### config.mk
export PLATFORM = asap7
export DESIGN_NAME = pq_batch_sorter_flat
export DESIGN_NICKNAME = d
export VERILOG_FILES = /design/src/rtl/pq_pkg.sv /design/src/rtl/pq_if.sv /design/src/rtl/pq_batch_sorter.sv /design/src/flat_wrapper.sv
export SDC_FILE = /design/constraint.sdc
export NUM_CORES = 1
export LEC_CHECK = 0
export BUFFER_PORTS_ARGS = -buffer_cell BUFx2_ASAP7_75t_R
export CORE_AREA = 1 1 9.3 10.3
export CORNER = TC
export DETAILED_ROUTE_END_ITERATION = 10
export DIE_AREA = 0 0 10.3 11.3
export PLACE_DENSITY = 0.79
export SLEW_MARGIN = 20
export SYNTH_ARGS = -nofsm -noshare
export SYNTH_HDL_FRONTEND = slang
export SYNTH_SLANG_ARGS = --single-unit
### constraint.sdc
# times in ps, capacitances in fF
create_clock -name clk -period 770 [get_ports clk]
set_input_delay 115.5 -clock clk [delete_from_list [all_inputs] [get_ports clk]]
set_output_delay 115.5 -clock clk [all_outputs]
set_load 5 [all_outputs]
### src/rtl/pq_pkg.sv
// pq_pkg - shared types for the hardware priority queue and its clients.
//   kv_t : packed {key, val}; the queue orders items by key only.
package pq_pkg;

   localparam int KEY_W = 16;
   localparam int VAL_W = 16;

   typedef struct packed {
      logic [KEY_W-1:0] key;
      logic [VAL_W-1:0] val;
   } kv_t;

endpackage

### src/rtl/pq_if.sv
// pq_if - connection bundle between a priority queue and one client.
//   ivalid/irdy/idata : insert stream (client -> queue), completes on ivalid&irdy
//   busy              : queue is still reorganising after an insert/remove
//   full              : queue cannot take another item
//   ovalid/ordy/odata : head of the queue, removed on ovalid&ordy
interface pq_if;

   logic          ivalid;
   logic          irdy;
   pq_pkg::kv_t   idata;
   logic          busy;
   logic          full;
   logic          ovalid;
   logic          ordy;
   pq_pkg::kv_t   odata;

   modport client (
      output ivalid, idata, ordy,
      input  irdy, busy, full, ovalid, odata
   );

   modport server (
      input  ivalid, idata, ordy,
      output irdy, busy, full, ovalid, odata
   );

endinterface

### src/rtl/pq_batch_sorter.sv
// pq_batch_sorter - batch front end for the hardware priority queue.
//   Collects one batch from the input stream into the queue, waits for the
//   queue to settle, then drains the same number of items back out in priority
//   order with m_last on the final one. Output ordering and queue underflow are
//   monitored and reported through sticky flags.
// Ports:
//   clk, rst                 clock, synchronous active-high reset
//   s_valid/s_ready/s_data   input item stream, s_last closes the batch
//   m_valid/m_ready/m_data   output item stream, m_last marks the final item
//   pq                       client side of the priority queue
//   batch_cnt                items inserted in the current or last batch
//   trunc                    sticky: batch force-closed at MAX_BATCH
//   order_err                sticky: output key broke the MIN_FIRST ordering
//   underflow_err            sticky: queue ran dry while items were still owed
module pq_batch_sorter
   import pq_pkg::*;
#(
   parameter int MAX_BATCH = 16,
   parameter bit MIN_FIRST = 1'b1,
   parameter int CNT_W     = $clog2(MAX_BATCH + 1)
) (
   input  logic             clk,
   input  logic             rst,
   input  logic             s_valid,
   output logic             s_ready,
   input  kv_t              s_data,
   input  logic             s_last,
   output logic             m_valid,
   input  logic             m_ready,
   output kv_t              m_data,
   output logic             m_last,
   pq_if.client             pq,
   output logic [CNT_W-1:0] batch_cnt,
   output logic             trunc,
   output logic             order_err,
   output logic             underflow_err
);

   typedef enum logic [1:0] {IDLE, FILL, SETTLE, DRAIN} state_t;

   localparam logic [CNT_W-1:0] MAX_CNT = CNT_W'(MAX_BATCH);
   localparam logic [CNT_W-1:0] ONE     = CNT_W'(1);

   state_t           state;
   state_t           state_nxt;
   logic [CNT_W-1:0] remaining;
   logic [KEY_W-1:0] last_key;
   logic             in_xfer;
   logic             out_xfer;
   logic             starved;
   logic             at_max;

   // True when key breaks the configured ordering relative to the previous key.
   // Equal keys are always acceptable.
   function automatic logic out_of_order(input logic [KEY_W-1:0] key,
                                         input logic [KEY_W-1:0] prev);
      if (MIN_FIRST)
         return key < prev;
      else
         return key > prev;
   endfunction

   assign at_max = (batch_cnt + ONE) == MAX_CNT;

   always_comb begin
      state_nxt = state;
      s_ready   = 1'b0;
      pq.ivalid = 1'b0;
      pq.idata  = s_data;
      pq.ordy   = 1'b0;
      m_valid   = 1'b0;
      m_data    = pq.odata;
      m_last    = 1'b0;
      in_xfer   = 1'b0;
      out_xfer  = 1'b0;
      starved   = 1'b0;
      case (state)
         IDLE: begin
            if (s_valid)
               state_nxt = FILL;
         end
         FILL: begin
            s_ready   = pq.irdy & ~pq.full & (batch_cnt < MAX_CNT);
            in_xfer   = s_valid & pq.irdy & ~pq.full & (batch_cnt < MAX_CNT);
            pq.ivalid = in_xfer;
            // A full batch closes even without s_last; the rest of the
            // producer's items start a fresh batch.
            if (in_xfer && (s_last || at_max))
               state_nxt = SETTLE;
         end
         SETTLE: begin
            if (!pq.busy)
               state_nxt = DRAIN;
         end
         DRAIN: begin
            m_valid  = pq.ovalid & (remaining != '0);
            out_xfer = pq.ovalid & (remaining != '0) & m_ready;
            pq.ordy  = out_xfer;
            m_last   = pq.ovalid & (remaining == ONE);
            // An idle queue with no head means items were lost.
            starved  = ~pq.ovalid & ~pq.busy & (remaining != '0);
            if ((out_xfer && remaining == ONE) || starved)
               state_nxt = IDLE;
         end
         default: state_nxt = IDLE;
      endcase
   end

   always_ff @(posedge clk) begin
      if (rst) begin
         state         <= IDLE;
         batch_cnt     <= '0;
         remaining     <= '0;
         trunc         <= 1'b0;
         order_err     <= 1'b0;
         underflow_err <= 1'b0;
         last_key      <= '0;
      end else begin
         state <= state_nxt;
         case (state)
            IDLE: begin
               if (s_valid)
                  batch_cnt <= '0;
            end
            FILL: begin
               if (in_xfer) begin
                  batch_cnt <= batch_cnt + ONE;
                  if (at_max && !s_last)
                     trunc <= 1'b1;
               end
            end
            SETTLE: begin
               remaining <= batch_cnt;
            end
            DRAIN: begin
               if (out_xfer) begin
                  remaining <= remaining - ONE;
                  last_key  <= m_data.key;
                  // remaining still equals batch_cnt only on the first item,
                  // which has no predecessor to compare against.
                  if (remaining != batch_cnt && out_of_order(m_data.key, last_key))
                     order_err <= 1'b1;
               end else if (starved) begin
                  underflow_err <= 1'b1;
               end
            end
            default: ;
         endcase
      end
   end

endmodule

### src/flat_wrapper.sv
// flat-port wrapper written by rule: the top's interface ports become plain ports
module pq_batch_sorter_flat import pq_pkg::*;
#(
   parameter int MAX_BATCH = 16,
   parameter bit MIN_FIRST = 1'b1,
   parameter int CNT_W     = $clog2(MAX_BATCH + 1)
)
  (clk, rst, s_valid, s_ready, s_data, s_last, m_valid, m_ready, m_data, m_last, batch_cnt, trunc, order_err, underflow_err, pq_ivalid, pq_idata, pq_ordy, pq_irdy, pq_busy, pq_full, pq_ovalid, pq_odata);
  pq_if pq_i ();
  input  logic clk;
  input  logic rst;
  input  logic s_valid;
  output logic s_ready;
  input  kv_t s_data;
  input  logic s_last;
  output logic m_valid;
  input  logic m_ready;
  output kv_t m_data;
  output logic m_last;
  output logic [CNT_W-1:0] batch_cnt;
  output logic trunc;
  output logic order_err;
  output logic underflow_err;
  output wire logic [$bits(pq_i.ivalid)-1:0] pq_ivalid;
  output wire logic [$bits(pq_i.idata)-1:0] pq_idata;
  output wire logic [$bits(pq_i.ordy)-1:0] pq_ordy;
  input wire logic [$bits(pq_i.irdy)-1:0] pq_irdy;
  input wire logic [$bits(pq_i.busy)-1:0] pq_busy;
  input wire logic [$bits(pq_i.full)-1:0] pq_full;
  input wire logic [$bits(pq_i.ovalid)-1:0] pq_ovalid;
  input wire logic [$bits(pq_i.odata)-1:0] pq_odata;
  assign pq_ivalid = pq_i.ivalid;
  assign pq_idata = pq_i.idata;
  assign pq_ordy = pq_i.ordy;
  assign pq_i.irdy = pq_irdy;
  assign pq_i.busy = pq_busy;
  assign pq_i.full = pq_full;
  assign pq_i.ovalid = pq_ovalid;
  assign pq_i.odata = pq_odata;
  pq_batch_sorter #(.MAX_BATCH(MAX_BATCH), .MIN_FIRST(MIN_FIRST), .CNT_W(CNT_W)) u_core (.clk(clk), .rst(rst), .s_valid(s_valid), .s_ready(s_ready), .s_data(s_data), .s_last(s_last), .m_valid(m_valid), .m_ready(m_ready), .m_data(m_data), .m_last(m_last), .pq(pq_i), .batch_cnt(batch_cnt), .trunc(trunc), .order_err(order_err), .underflow_err(underflow_err));
endmodule
# Word-level counts from Yosys, hierarchy flattened
# Index checks and enable logic that the tools add are counted.
[totals]
elab_cells = 71
input_bits = 73
register_bits = 31
out_inout_bits = 77
[op_classes]
n_eq_ne = 12
n_lt_le_gt_ge = 2
addsub = 2
bitwise_logic = 14
n_reduce_logical = 18
n_mux = 16
[op_table]
columns = ["cell", "n"]
rows = [
  ["case mux 5 bit (2 select lines)", 2],
  ["less-than comparator 16 bit", 1],
  ["2-to-1 mux 5 bit", 3],
  ["AND reduction 3 bit", 4],
  ["bitwise AND 1 bit", 10],
  ["2-to-1 mux 2 bit", 4],
  ["!= test 2 bit, second input constant", 4],
  ["case mux 2 bit (4 select lines)", 1],
  ["2-to-1 mux 1 bit", 6],
  ["adder 5 x 1 -> 5 bit, second input constant", 1],
  ["== test 5 x 1 -> 1 bit, second input constant", 1],
  ["== test 5 bit, second input constant", 1],
  ["less-than comparator 5 bit, second input constant", 1],
  ["!= test 5 bit", 1],
  ["nonzero test 5 bit", 1],
  ["subtractor 5 x 1 -> 5 bit, second input constant", 1],
  ["== test 2 bit, second input constant", 2],
  ["logical AND 1 bit", 4],
  ["!= test 2 x 1 -> 1 bit, second input constant", 2],
  ["NOT 1 bit", 4],
  ["AND reduction 2 bit", 2],
  ["AND reduction 4 bit", 1],
  ["nonzero test 2 bit", 2],
  ["== test 2 x 1 -> 1 bit, second input constant", 1],
  ["3 further kinds", 4],
]

# Longest topological paths before layout
# Gate-level depths: netlist (run 1).
[depth]
ltp_word = 7
mapped_depth = 8
depth_no_buf = 6

# Worst setup path before layout (run 1)
# Ideal clock, no wire load.
[synth_path]
path_kind = "input -> output"
startpoint = "input port pq_full"
endpoint = "output port pq_ivalid"
n_path_buf = 0
t_required_ps = 654.5
slack_ps = 415.6
path_stages = 4
arrival_time_ps = 238.9
path_cell_list = "INVx1 > AND5x2 > NAND2x1 > INVx1"
[synth_via]
elab_chain_cells = 4
[synth_rtl]
columns = ["element", "line", "source"]
rows = [
  ["start: declaration", "flat_wrapper.sv:29", "input wire logic [$bits(pq_i.full)-1:0] pq_full;"],
  ["NOT 1 bit", "pq_batch_sorter.sv:84", "in_xfer = s_valid & pq.irdy & ~pq.full & (batch_cnt < MAX_CNT);"],
  ["bitwise AND 1 bit (2 in a row)", "pq_batch_sorter.sv:84", ""],
  ["2-to-1 mux 1 bit", "pq_batch_sorter.sv:77", "case (state)"],
  ["end: declaration", "flat_wrapper.sv:24", "output wire logic [$bits(pq_i.ivalid)-1:0] pq_ivalid;"],
]
# Every way passes these cells.

# Worst setup path in the final report (run 1)
[layout_path]
startpoint = "register u_core.state[1]"
endpoint = "output port pq_ordy"
[layout_via]
elab_chain_cells = 2
[layout_rtl]
columns = ["element", "line", "source"]
rows = [
  ["start: declaration", "pq_batch_sorter.sv:44", "state_t state;"],
  ["start signal: assignment", "pq_batch_sorter.sv:119", "state <= state_nxt;"],
  ["== test 2 bit", "pq_batch_sorter.sv:77", ""],
  ["2-to-1 mux 1 bit", "pq_batch_sorter.sv:77", ""],
  ["end: declaration", "flat_wrapper.sv:26", "output wire logic [$bits(pq_i.ordy)-1:0] pq_ordy;"],
]
# Every way passes these cells.

==> results of run 1 <==
[cells by family (layout without fill, tap and decap cells)]
logic type                 after synthesis  after routing
xor gates and xnor gates                13             13
adders and majority gates                3              3
DFF                                     31             31
buffers and inverters                   96             81
AOI/OAI and AO/OA                       60             60
and+or+nand+nor                         77             77
[cells in the final DEF, fill, tap and decap left out, drive strengths merged, types with 8 or more instances in the layout]
master	n
AO21	14
BUF	62
DFFHQN	31
INV	19
NAND2	26
OA21	8
OA211	20
OR2	10
XOR2	8
[registers in the layout, summed over array words and instances, names as in the netlist]
register / cells
u_core.order_err: 1
u_core.underflow_err: 1
u_core.last_key: 16
u_core.trunc: 1
u_core.batch_cnt: 5
u_core.remaining: 5
u_core.state: 2
[through the flow]
stage	utilization (%)	setup slack, ps	hold WS [ps]	std cells
after floorplan	-	416	51.9	280
final	43.9	318	53.0	333
after global routing	43.9	304	55.8	333
after CTS	43.9	318	53.6	333
after global placement	43.1	369	53.8	325
after detailed placement	43.1	369	54.0	325
[cell type report]
| cell class | count | area, µm² | share of cell area [%] |
|---|---|---|---|
| clock buffer | 8 | 0.671 | 2.01 |
| timing repair buffer | 54 | 3.95 | 11.9 |
| tap | 68 | 1.98 | 5.95 |
| inverter | 19 | 0.831 | 2.49 |
| sequential | 31 | 9.04 | 27.1 |
| multi-input combinational | 153 | 16.9 | 50.6 |
[where the power goes]
group          internal (mW)  switching, mW
Clock                 0.0126         0.0164
Combinational        0.00572        0.00786
Sequential            0.0475       0.000590
[worst register-to-register path, stage by stage (launching register included)]
cell and delay [ps]:
DFFHQNx1 93, OR2x2 53, OR3x1 33, BUFx3 47, OR4x1 56, AO21x1 25
AOI221x1 14
[cells in the mapped netlist, types with 2 or more instances]
cell type	instances
AND3x1	7
AND4x1	6
AND5x1	4
AO21x1	14
AO221x1	2
AO22x1	4
AOI211x1	3
AOI21x1	7
BUFx2	73
BUFx6f	3
DFFHQNx1	31
INVx1	19
MAJx2	3
NAND2x1	26
NAND3x1	3
NOR2x1	7
OA211x2	20
OA21x2	8
OR2x2	10
OR3x1	6
OR4x1	4
XNOR2x2	5
XOR2x2	8
[layer usage]
metal	part of all wire [%]	vias up	global-route usage, %
M7	0	-	0
M6	0.18	0	0.323
M5	8.4	12	3.65
M4	6.8	99	1.78
M3	47	135	11.4
M2	37	1143	11.8
M1	-	864	-
[how the worst min path moves through the flow]
stage | from | end | slack (ps) | cells after the start
floorplan | u_core.trunc | u_core.trunc | 52 | 1
global placement | u_core.trunc | u_core.trunc | 54 | 1
detailed placement | u_core.trunc | u_core.trunc | 54 | 1
CTS | u_core.trunc | u_core.trunc | 54 | 1
global route | u_core.trunc | u_core.trunc | 56 | 1
finish | u_core.trunc | u_core.trunc | 53 | 1
==> flow_summary_export.csv, run 1 <==
group,metric,value,unit
outcome,status,"completed",
routing,via_per_inst,6.77,
sta,slew_headroom,66.5,%
clock_network,hold_buffers,0,
routing,ant_nets,0,
die,initial_core_util,42.9,%
clock_network,postCtsSetupBuffers,0,
sta,rsz0062_at_grt,"no",
hold_path,hold_class,"register to register",
power_and_ir_drop,p_leak,29.8,nW
routing,drc,0,
sta,min_period,452,ps
final_layout,postLayoutCellArea,33.3,µm²
routing,vias,2253,
clock_network,cts_tree,"done",
global_route,overflow,0,
global_route,grt_usage,5.86,%
synthesis,synth.area.top_cells,"DFFHQNx1 (28%), BUFx2 (16%), OA211x2 (7.2%), NAND2x1 (7.0%), XOR2x2 (3.9%)",
setup_path,rr_startpoint,"u_core.state[1]",
synthesis,synth_xor_area_share,6.40,%
final_layout,fillers,378,
routing,wl_m2,204,µm
setup_path,cp-end-kind,"output port",
die,dieArea,116,µm²
setup_path,cp_top_family,"buffers and inverters",
die,die_w,10.3,µm
setup_path,required,655,ps
setup_path,startpoint,"u_core.state[1]",
routing,wl_m3,254,µm
synthesis,yosys.area_share.simple,23.1,%
power_and_ir_drop,power,0.0907,mW
clock_network,root_buffer,"BUFx2",
routing,first_iter_violations,81,
clock_network,cts.sinks,31,
synthesis,ys_seq_area_share,27.8,%
routing,dr_wl_m4,37,µm
clock_network,ctsResizeCount,0,
clock_network,cts_buffers,5,
power_and_ir_drop,power_density,2720,mW/mm²
synthesis,synth_comb_area_leader,"simple AND/OR/NAND/NOR gates",
setup_path,path_buf_inv,3,
synthesis,synth_warnings,1,
synthesis,synth-async-reset-ratio,0,%
clock_network,clock_latency,51,ps
place,dp_hpwl,418,µm
setup_path,timing.rr.end,"u_core.order_err",
setup_path,crit_chain,"OR2x2 -> OR3x1 -> BUFx3 -> INVx1 -> BUFx2",
synthesis,syn_area_per_cell,0.116,µm²
die,die_y,11.3,µm
setup_path,arrival,337,ps
routing,wl_per_cell,1.64,µm
setup_path,start_kind,"register",
sta,final-setup-viol-count,0,
synthesis,yosysTopAreaCell,"DFFHQNx1",
die,rows,34,
setup_path,crit_end,"pq_ordy",
routing,drtPass1Iterations,4,
global_route,grt_pass1_wl,903,µm
synthesis,ys_ff_latch,31,
clock_network,cts_buffer_depth,2,
setup_path,critPathSlowestCell,"DFFHQNx1",
sta,fin_worst_skew,4.95,ps
routing,wl,545,µm
setup_path,path_depth,5,
final_layout,diodes,0,
synthesis,synth_cell_types,30,
setup_path,rrSetupSlack,436,ps
setup_path,r2r_cells,6,
place,port_buffers,53,
die,design.core.area,75.8,µm²
sta,fin_setup_tns,0,ps
synthesis,synth.net_count,353,
clock_network,cts.clk_slew.worst_paths,29,ps
setup_path,slowest_delay,93,ps
sta,fin_crit_sh,58.7,%
sta,max_freq,2210,MHz
place,gp_congestion,0.528,
global_route,grt_max_degree,36,
sta,drv_slew,0,
synthesis,dominantRegCellSynth,"DFFHQNx1",
final_layout,areaGrowthSynthToFinish,2.33,%
place,dpl-instance-area,32.7,µm²
final_layout,nNetsFinal,337,
final_layout,drive_above_1_share,44.5,%
synthesis,synth_adder_area_share,1.21,%
synthesis,syn-cell-area,32.6,µm²
synthesis,synth_compound_area_share,21.0,%
setup_path,critPathKind,"register to output port",
flow_run,maxCapViolCount,0,
synthesis,synth_top_area_share,27.8,%
clock_network,htree_levels,2,
global_route,first_global_vias,2155,
sta,hold_viol_final,0,
setup_path,critPathMaxFanout,35,
power_and_ir_drop,vdd_drop_max,674,µV
die,ios,150,
synthesis,postSynthCellCount,280,
sta,worst_pin_slew,107,ps
(Power assumes the default switching activity.)
==> run 2: changes to the inputs <==
==> constraint.sdc (replaced) <==
# times in ps, capacitances in fF
create_clock -name clk -period 470 [get_ports clk]
set_input_delay 70.5 -clock clk [delete_from_list [all_inputs] [get_ports clk]]
set_output_delay 70.5 -clock clk [all_outputs]
set_load 5 [all_outputs]
==> run 2 against run 1 <==
Net effect: worst setup slack worse by 220 ps; die area unchanged; worst hold slack worse by 11 ps; cell count unchanged; largest power group unchanged.
==> flow_summary_export.csv, run 2 (synthesis results as in run 1) <==
group,metric,value,unit
hold_path,hold_class,"input pin to register",
sta,max_freq,2700,MHz
die,die_y,11.3,µm
final_layout,drive_above_1_share,44.5,%
outcome,status,"completed",
place,dp_hpwl,442,µm
setup_path,crit_path_frequent_cell,"INVx1",
clock_network,ctsResizeCount,0,
routing,drtPass1Iterations,3,
global_route,first_global_vias,2149,
setup_path,critPathKind,"register to output port",
sta,worst_pin_slew,105,ps
setup_path,critPathSlowestCell,"DFFHQNx1",
routing,wl_m2,200,µm
routing,wl,562,µm
setup_path,critPathMaxFanout,9,
sta,fin_worst_skew,4.74,ps
setup_path,crit_chain,"INVx1 -> AND5x2 -> NAND2x1 -> INVx1 -> BUFx2",
clock_network,cts_buffer_depth,2,
final_layout,multiInputGateArea,16.9,µm²
global_route,grt_usage,5.95,%
final_layout,largest_register,"u_core.last_key",
final_layout,diodes,0,
clock_network,cts_buffers,5,
clock_network,postCtsSetupBuffers,0,
routing,wl_m3,271,µm
power_and_ir_drop,p_leak,29.9,nW
final_layout,final_common_cell,"BUFx2",
final_layout,mostFrequentLayoutCells,"BUFx2 (60), DFFHQNx1 (31), NAND2x1 (26), OA211x2 (20), INVx1 (19)",
setup_path,cp-end-kind,"output port",
clock_network,hold_buffers,0,
routing,via_per_inst,6.68,
sta,min_period,370,ps
die,ios,150,
routing,first_iter_violations,51,
place,gp_congestion,0.545,
setup_path,arrival,300,ps
setup_path,r2r_cells,6,
routing,drc,0,
sta,final-setup-viol-count,0,
routing,vias,2224,
final_layout,largest_registers,"u_core.last_key x16, u_core.batch_cnt x5, u_core.remaining x5",
clock_network,cts.clk_slew.worst_paths,30,ps
die,dieArea,116,µm²
setup_path,required,400,ps
routing,wl_per_cell,1.69,µm
clock_network,cts_tree,"done",
global_route,overflow,0,
power_and_ir_drop,vdd_drop_max,1040,µV
place,port_buffers,53,
final_layout,areaGrowthSynthToFinish,2.46,%
final_layout,nNetsFinal,337,
sta,hold-worst-slack,42.3,ps
global_route,grt_pass1_wl,918,µm
final_layout,register_area,9.04,µm²
clock_network,htree_levels,2,
clock_network,cts.sinks,31,
die,rows,34,
die,design.core.area,75.8,µm²
sta,fin_crit_sh,78.8,%
clock_network,clock_latency,51,ps
sta,hold_viol_final,0,
setup_path,start_kind,"register",
sta,slew_headroom,67.2,%
sta,rsz0062_at_grt,"no",
flow_run,maxCapViolCount,0,
sta,drv_slew,0,
die,die_w,10.3,µm
routing,dr_wl_m4,40,µm
routing,highest_layer,"M6",
power_and_ir_drop,power_density,4550,mW/mm²
routing,ant_nets,0,
clock_network,root_buffer,"BUFx2",
final_layout,largest_reg_flops,16,
global_route,grt_max_degree,35,
die,initial_core_util,42.9,%
hold_path,hold_depth,3,
final_layout,fillers,388,
setup_path,slowest_delay,84,ps
sta,fin_setup_tns,0,ps
## run 2: cell types whose count changed in the layout (fill, tap and decap cells not counted)
| cell | delta |
|---|---|
| BUFx4f | -2 |
| BUFx10 | +1 |
| BUFx2 | +1 |
## run 2: final timing paths
kind	from	endpoint	slack, ps
setup / recovery	u_core.state[0]	pq_ivalid	100
hold / removal	s_last	u_core.trunc	42
setup reg to reg	u_core.state[1]	u_core.remaining[0]	128
hold reg to reg	u_core.trunc	u_core.trunc	52
## run 2: where the power goes
group          switching [mW]  internal, mW
Combinational          0.0129       0.00937
Sequential           0.000991        0.0779
Clock                  0.0269        0.0238
Total                  0.0407         0.111
## run 2: cell type report
class,count,area share [%]
Clock buffer,8,2.14
Multi-Input combinational cell,153,50.5
Tap cell,68,5.94
Timing Repair Buffer,54,11.8
Inverter,19,2.49
Sequential cell,31,27.1
## run 2: worst max-delay path, delay by kind of cell (launching register included)
kind	cells	cell delay [ps]
buffers and inverters	3	88
flip-flops	1	84
AND/OR/NAND/NOR	2	75
## run 2: metrics by stage
step           util (%)  total power, mW  area [µm²]  std cells  worst slack [ps]
2_1_floorplan         -            0.117        32.6        280               172
3_3_place_gp       43.1            0.105        32.7        325               143
3_5_place_dp       43.1            0.105        32.7        325               138
4_1_cts            44.0            0.152        33.4        333              98.3
5_1_grt            44.0            0.155        33.4        333              83.8
6_report           44.0            0.152        33.4        333              99.8
## run 2: layer usage
layer / global-route usage [%] / up-vias
M7: 0 / -
M6: 0.323 / 0
M5: 3.68 / 12
M4: 1.98 / 95
M3: 11.9 / 140
M2: 11.4 / 1113
M1: - / 864
==> run 3: changes to the inputs <==
--- a/config.mk
+++ b/config.mk
@@ -5,12 +5,13 @@
 export SDC_FILE = /design/constraint.sdc
 export NUM_CORES = 1
 export LEC_CHECK = 0
+export ABC_AREA = 1
 export BUFFER_PORTS_ARGS = -buffer_cell BUFx2_ASAP7_75t_R
-export CORE_AREA = 1 1 9.3 10.3
+export CORE_AREA = 1 1 9.7 10.8
 export CORNER = TC
 export DETAILED_ROUTE_END_ITERATION = 10
-export DIE_AREA = 0 0 10.3 11.3
-export PLACE_DENSITY = 0.79
+export DIE_AREA = 0 0 10.7 11.8
+export PLACE_DENSITY = 0.77
 export SLEW_MARGIN = 20
 export SYNTH_ARGS = -nofsm -noshare
 export SYNTH_HDL_FRONTEND = slang
==> constraint.sdc (replaced) <==
# times in ps, capacitances in fF
create_clock -name clk -period 380 [get_ports clk]
set_input_delay 57 -clock clk [delete_from_list [all_inputs] [get_ports clk]]
set_output_delay 57 -clock clk [all_outputs]
set_load 5 [all_outputs]
==> run 3 against run 2 <==
Net effect: flip-flop and latch count did not move; combinational power up 70%; sequential share of layout area decreased by 3.2 points; first-iteration DRC count up 5.9%; clock skew grew 0.22 ps; global-route usage barely moved; cell count up 16%; register-to-register slack got worse by 16 ps; critical path depth is the same.
==> flow_summary_export.csv, run 3 <==
group,metric,value,unit
routing,wl_per_cell,1.53,µm
synthesis,synth-async-reset-ratio,0,%
synthesis,ys_ff_latch,31,
synthesis,dominantRegCellSynth,"DFFHQNx1",
sta,hold_viol_final,0,
clock_network,ctsResizeCount,0,
routing,vias,2295,
global_route,grt_max_degree,35,
setup_path,critPathKind,"register to output port",
place,gp_congestion,0.522,
synthesis,synth.area.top_cells,"DFFHQNx1 (25%), BUFx2 (14%), NOR2x1 (11%), XNOR2x2 (6.2%), NAND2x1 (6.0%)",
power_and_ir_drop,vdd_drop_max,1460,µV
synthesis,synth_common_cells,"BUFx2 (68), NOR2x1 (44), DFFHQNx1 (31)",
synthesis,postSynthCellCount,324,
synthesis,synth.most_common_cell,"BUFx2",
routing,via_per_inst,5.93,
power_and_ir_drop,p_clk_share,32.5,%
sta,fin_worst_skew,4.96,ps
sta,max_freq,2880,MHz
global_route,grt_pass1_wl,987,µm
synthesis,yosysTopAreaCell,"DFFHQNx1",
power_and_ir_drop,switching_share,29.2,%
clock_network,htree_levels,2,
sta,worst_pin_slew,178,ps
sta,slew_headroom,44.4,%
power_and_ir_drop,power.internal,0.142,mW
routing,highest_layer,"M6",
final_layout,final_common_cell,"BUFx2",
final_layout,areaGrowthSynthToFinish,4.38,%
final_layout,largest_registers,"u_core.last_key x16, u_core.batch_cnt x5, u_core.remaining x5",
clock_network,cts.clk_slew.worst_paths,32,ps
clock_network,clock_latency,52,ps
power_and_ir_drop,power_frac_comb,18.8,%
sta,fin_setup_tns,0,ps
final_layout,mostFrequentLayoutCells,"BUFx2 (58), NOR2x1 (44), DFFHQNx1 (31), NAND2x1 (25), AO21x1 (23)",
power_and_ir_drop,p_seq_share,48.6,%
synthesis,syn-cell-area,36.2,µm²
sta,final-setup-viol-count,0,
routing,wl_m2,207,µm
routing,drtPass1Iterations,3,
routing,wl,592,µm
power_and_ir_drop,power_density,5300,mW/mm²
setup_path,start_kind,"register",
clock_network,root_buffer,"BUFx2",
final_layout,drive_above_1_share,41.9,%
sta,min_period,347,ps
place,port_buffers,53,
setup_path,required,323,ps
outcome,status,"completed",
sta,drv_slew,0,
power_and_ir_drop,power,0.201,mW
final_layout,nNetsFinal,387,
hold_path,hold_class,"input pin to register",
synthesis,syn_area_per_cell,0.112,µm²
global_route,first_global_vias,2270,
die,die_y,11.8,µm
clock_network,cts.sinks,31,
synthesis,synth_top_area_share,24.9,%
synthesis,synth_warnings,1,
final_layout,diodes,0,
clock_network,cts_tree,"done",
synthesis,ys_seq_area_share,24.9,%
setup_path,arrival,290,ps
die,initial_core_util,43.2,%
sta,fin_crit_sh,91.3,%
clock_network,cts_buffers,5,
place,dp_hpwl,468,µm
die,ios,150,
die,design.core.area,84.0,µm²
power_and_ir_drop,p_switching,0.0586,mW
synthesis,synth.net_count,397,
routing,dr_wl_m4,77,µm
final_layout,largest_reg_flops,16,
clock_network,cts_buffer_depth,2,
clock_network,hold_buffers,0,
clock_network,postCtsSetupBuffers,0,
setup_path,critPathMaxFanout,34,
routing,wl_m3,267,µm
die,dieArea,126,µm²
routing,ant_nets,0,
die,die_w,10.7,µm
global_route,overflow,0,
flow_run,maxCapViolCount,0,
global_route,grt_usage,5.97,%
synthesis,synth_cell_types,29,
routing,first_iter_violations,54,
routing,drc,0,
die,rows,36,
sta,rsz0062_at_grt,"no",
power_and_ir_drop,p_leak,35.3,nW
setup_path,cp-end-kind,"output port",
final_layout,largest_register,"u_core.last_key",
run 3: cell types whose count changed after synthesis, sizes merged, moves of 5 or more:
cell,delta
OR2,-9
XNOR2,+9
AOI21,+5
OA21,+9
AO21,+9
AND2,+22
OAI21,+12
AND5,-5
OR3,-5
AND4,-5
NOR2,+39
INV,+6
OA211,-18
BUF,-6
run 3: critical path: stages, from the launching register on:
cell and delay, ps:
DFFHQNx1 79, INVx2 21, NAND2x2 31, AOI211x1 20, BUFx6f 39, BUFx2 40
run 3: path summary, 6_finish.rpt:
kind	slack, ps	to	cells after the start	startpoint
worst max-delay path	33	pq_ordy	5	u_core.state[0]
worst min-delay path	23	u_core.order_err	2	rst
worst max register to register	112	u_core.order_err	8	u_core.remaining[2]
worst min register to register	56	u_core.order_err	1	u_core.order_err
run 3: kinds of logic after synthesis:
logic type             synth area share [%]
AO/OA/AOI/OAI                          21.0
XOR/XNOR                               8.85
buffers and inverters                  17.7
flip-flops                             24.9
AND/OR/NAND/NOR                        27.6
run 3: layout make-up:
class | instances | area [µm²]
Clock buffer | 7 | 0.685
Clock inverter | 1 | 0.0729
Fill cell | 470 | 46.1
Inverter | 25 | 1.14
Multi-Input combinational cell | 197 | 20.8
Sequential cell | 31 | 9.04
Tap cell | 72 | 2.10
Timing Repair Buffer | 54 | 4.01
run 3: per-layer routing:
metal | vias to the layer above | track usage, %
M1 | 944 | -
M2 | 1126 | 12.2
M3 | 113 | 11.4
M4 | 76 | 3.19
M5 | 36 | 1.98
M6 | 0 | 1.03
M7 | - | 0
run 3: power groups by stage:
stage | Clock [mW] | Sequential [mW] | Combinational (mW)
final | 0.0653 | 0.0976 | 0.0378
after global routing | 0.0690 | 0.0976 | 0.0396
after CTS | 0.0663 | 0.0976 | 0.0382
after detailed placement | 0 | 0.102 | 0.0381
after global placement | 0 | 0.102 | 0.0379
after floorplan | 0 | 0.102 | 0.0510
run 3: stage by stage:
step           cell area [µm²]  instances  setup WS, ps  utilization [%]  hold WS (ps)
6_report                  37.8        387          33.0             45.1          23.3
5_1_grt                   37.8        387          23.8             45.1          19.8
4_1_cts                   37.8        387          34.1             45.1          21.0
3_5_place_dp              37.1        379          96.0             44.1          56.6
3_3_place_gp              37.1        379           101             44.1          55.9
2_1_floorplan             36.2        324           105                -          51.9
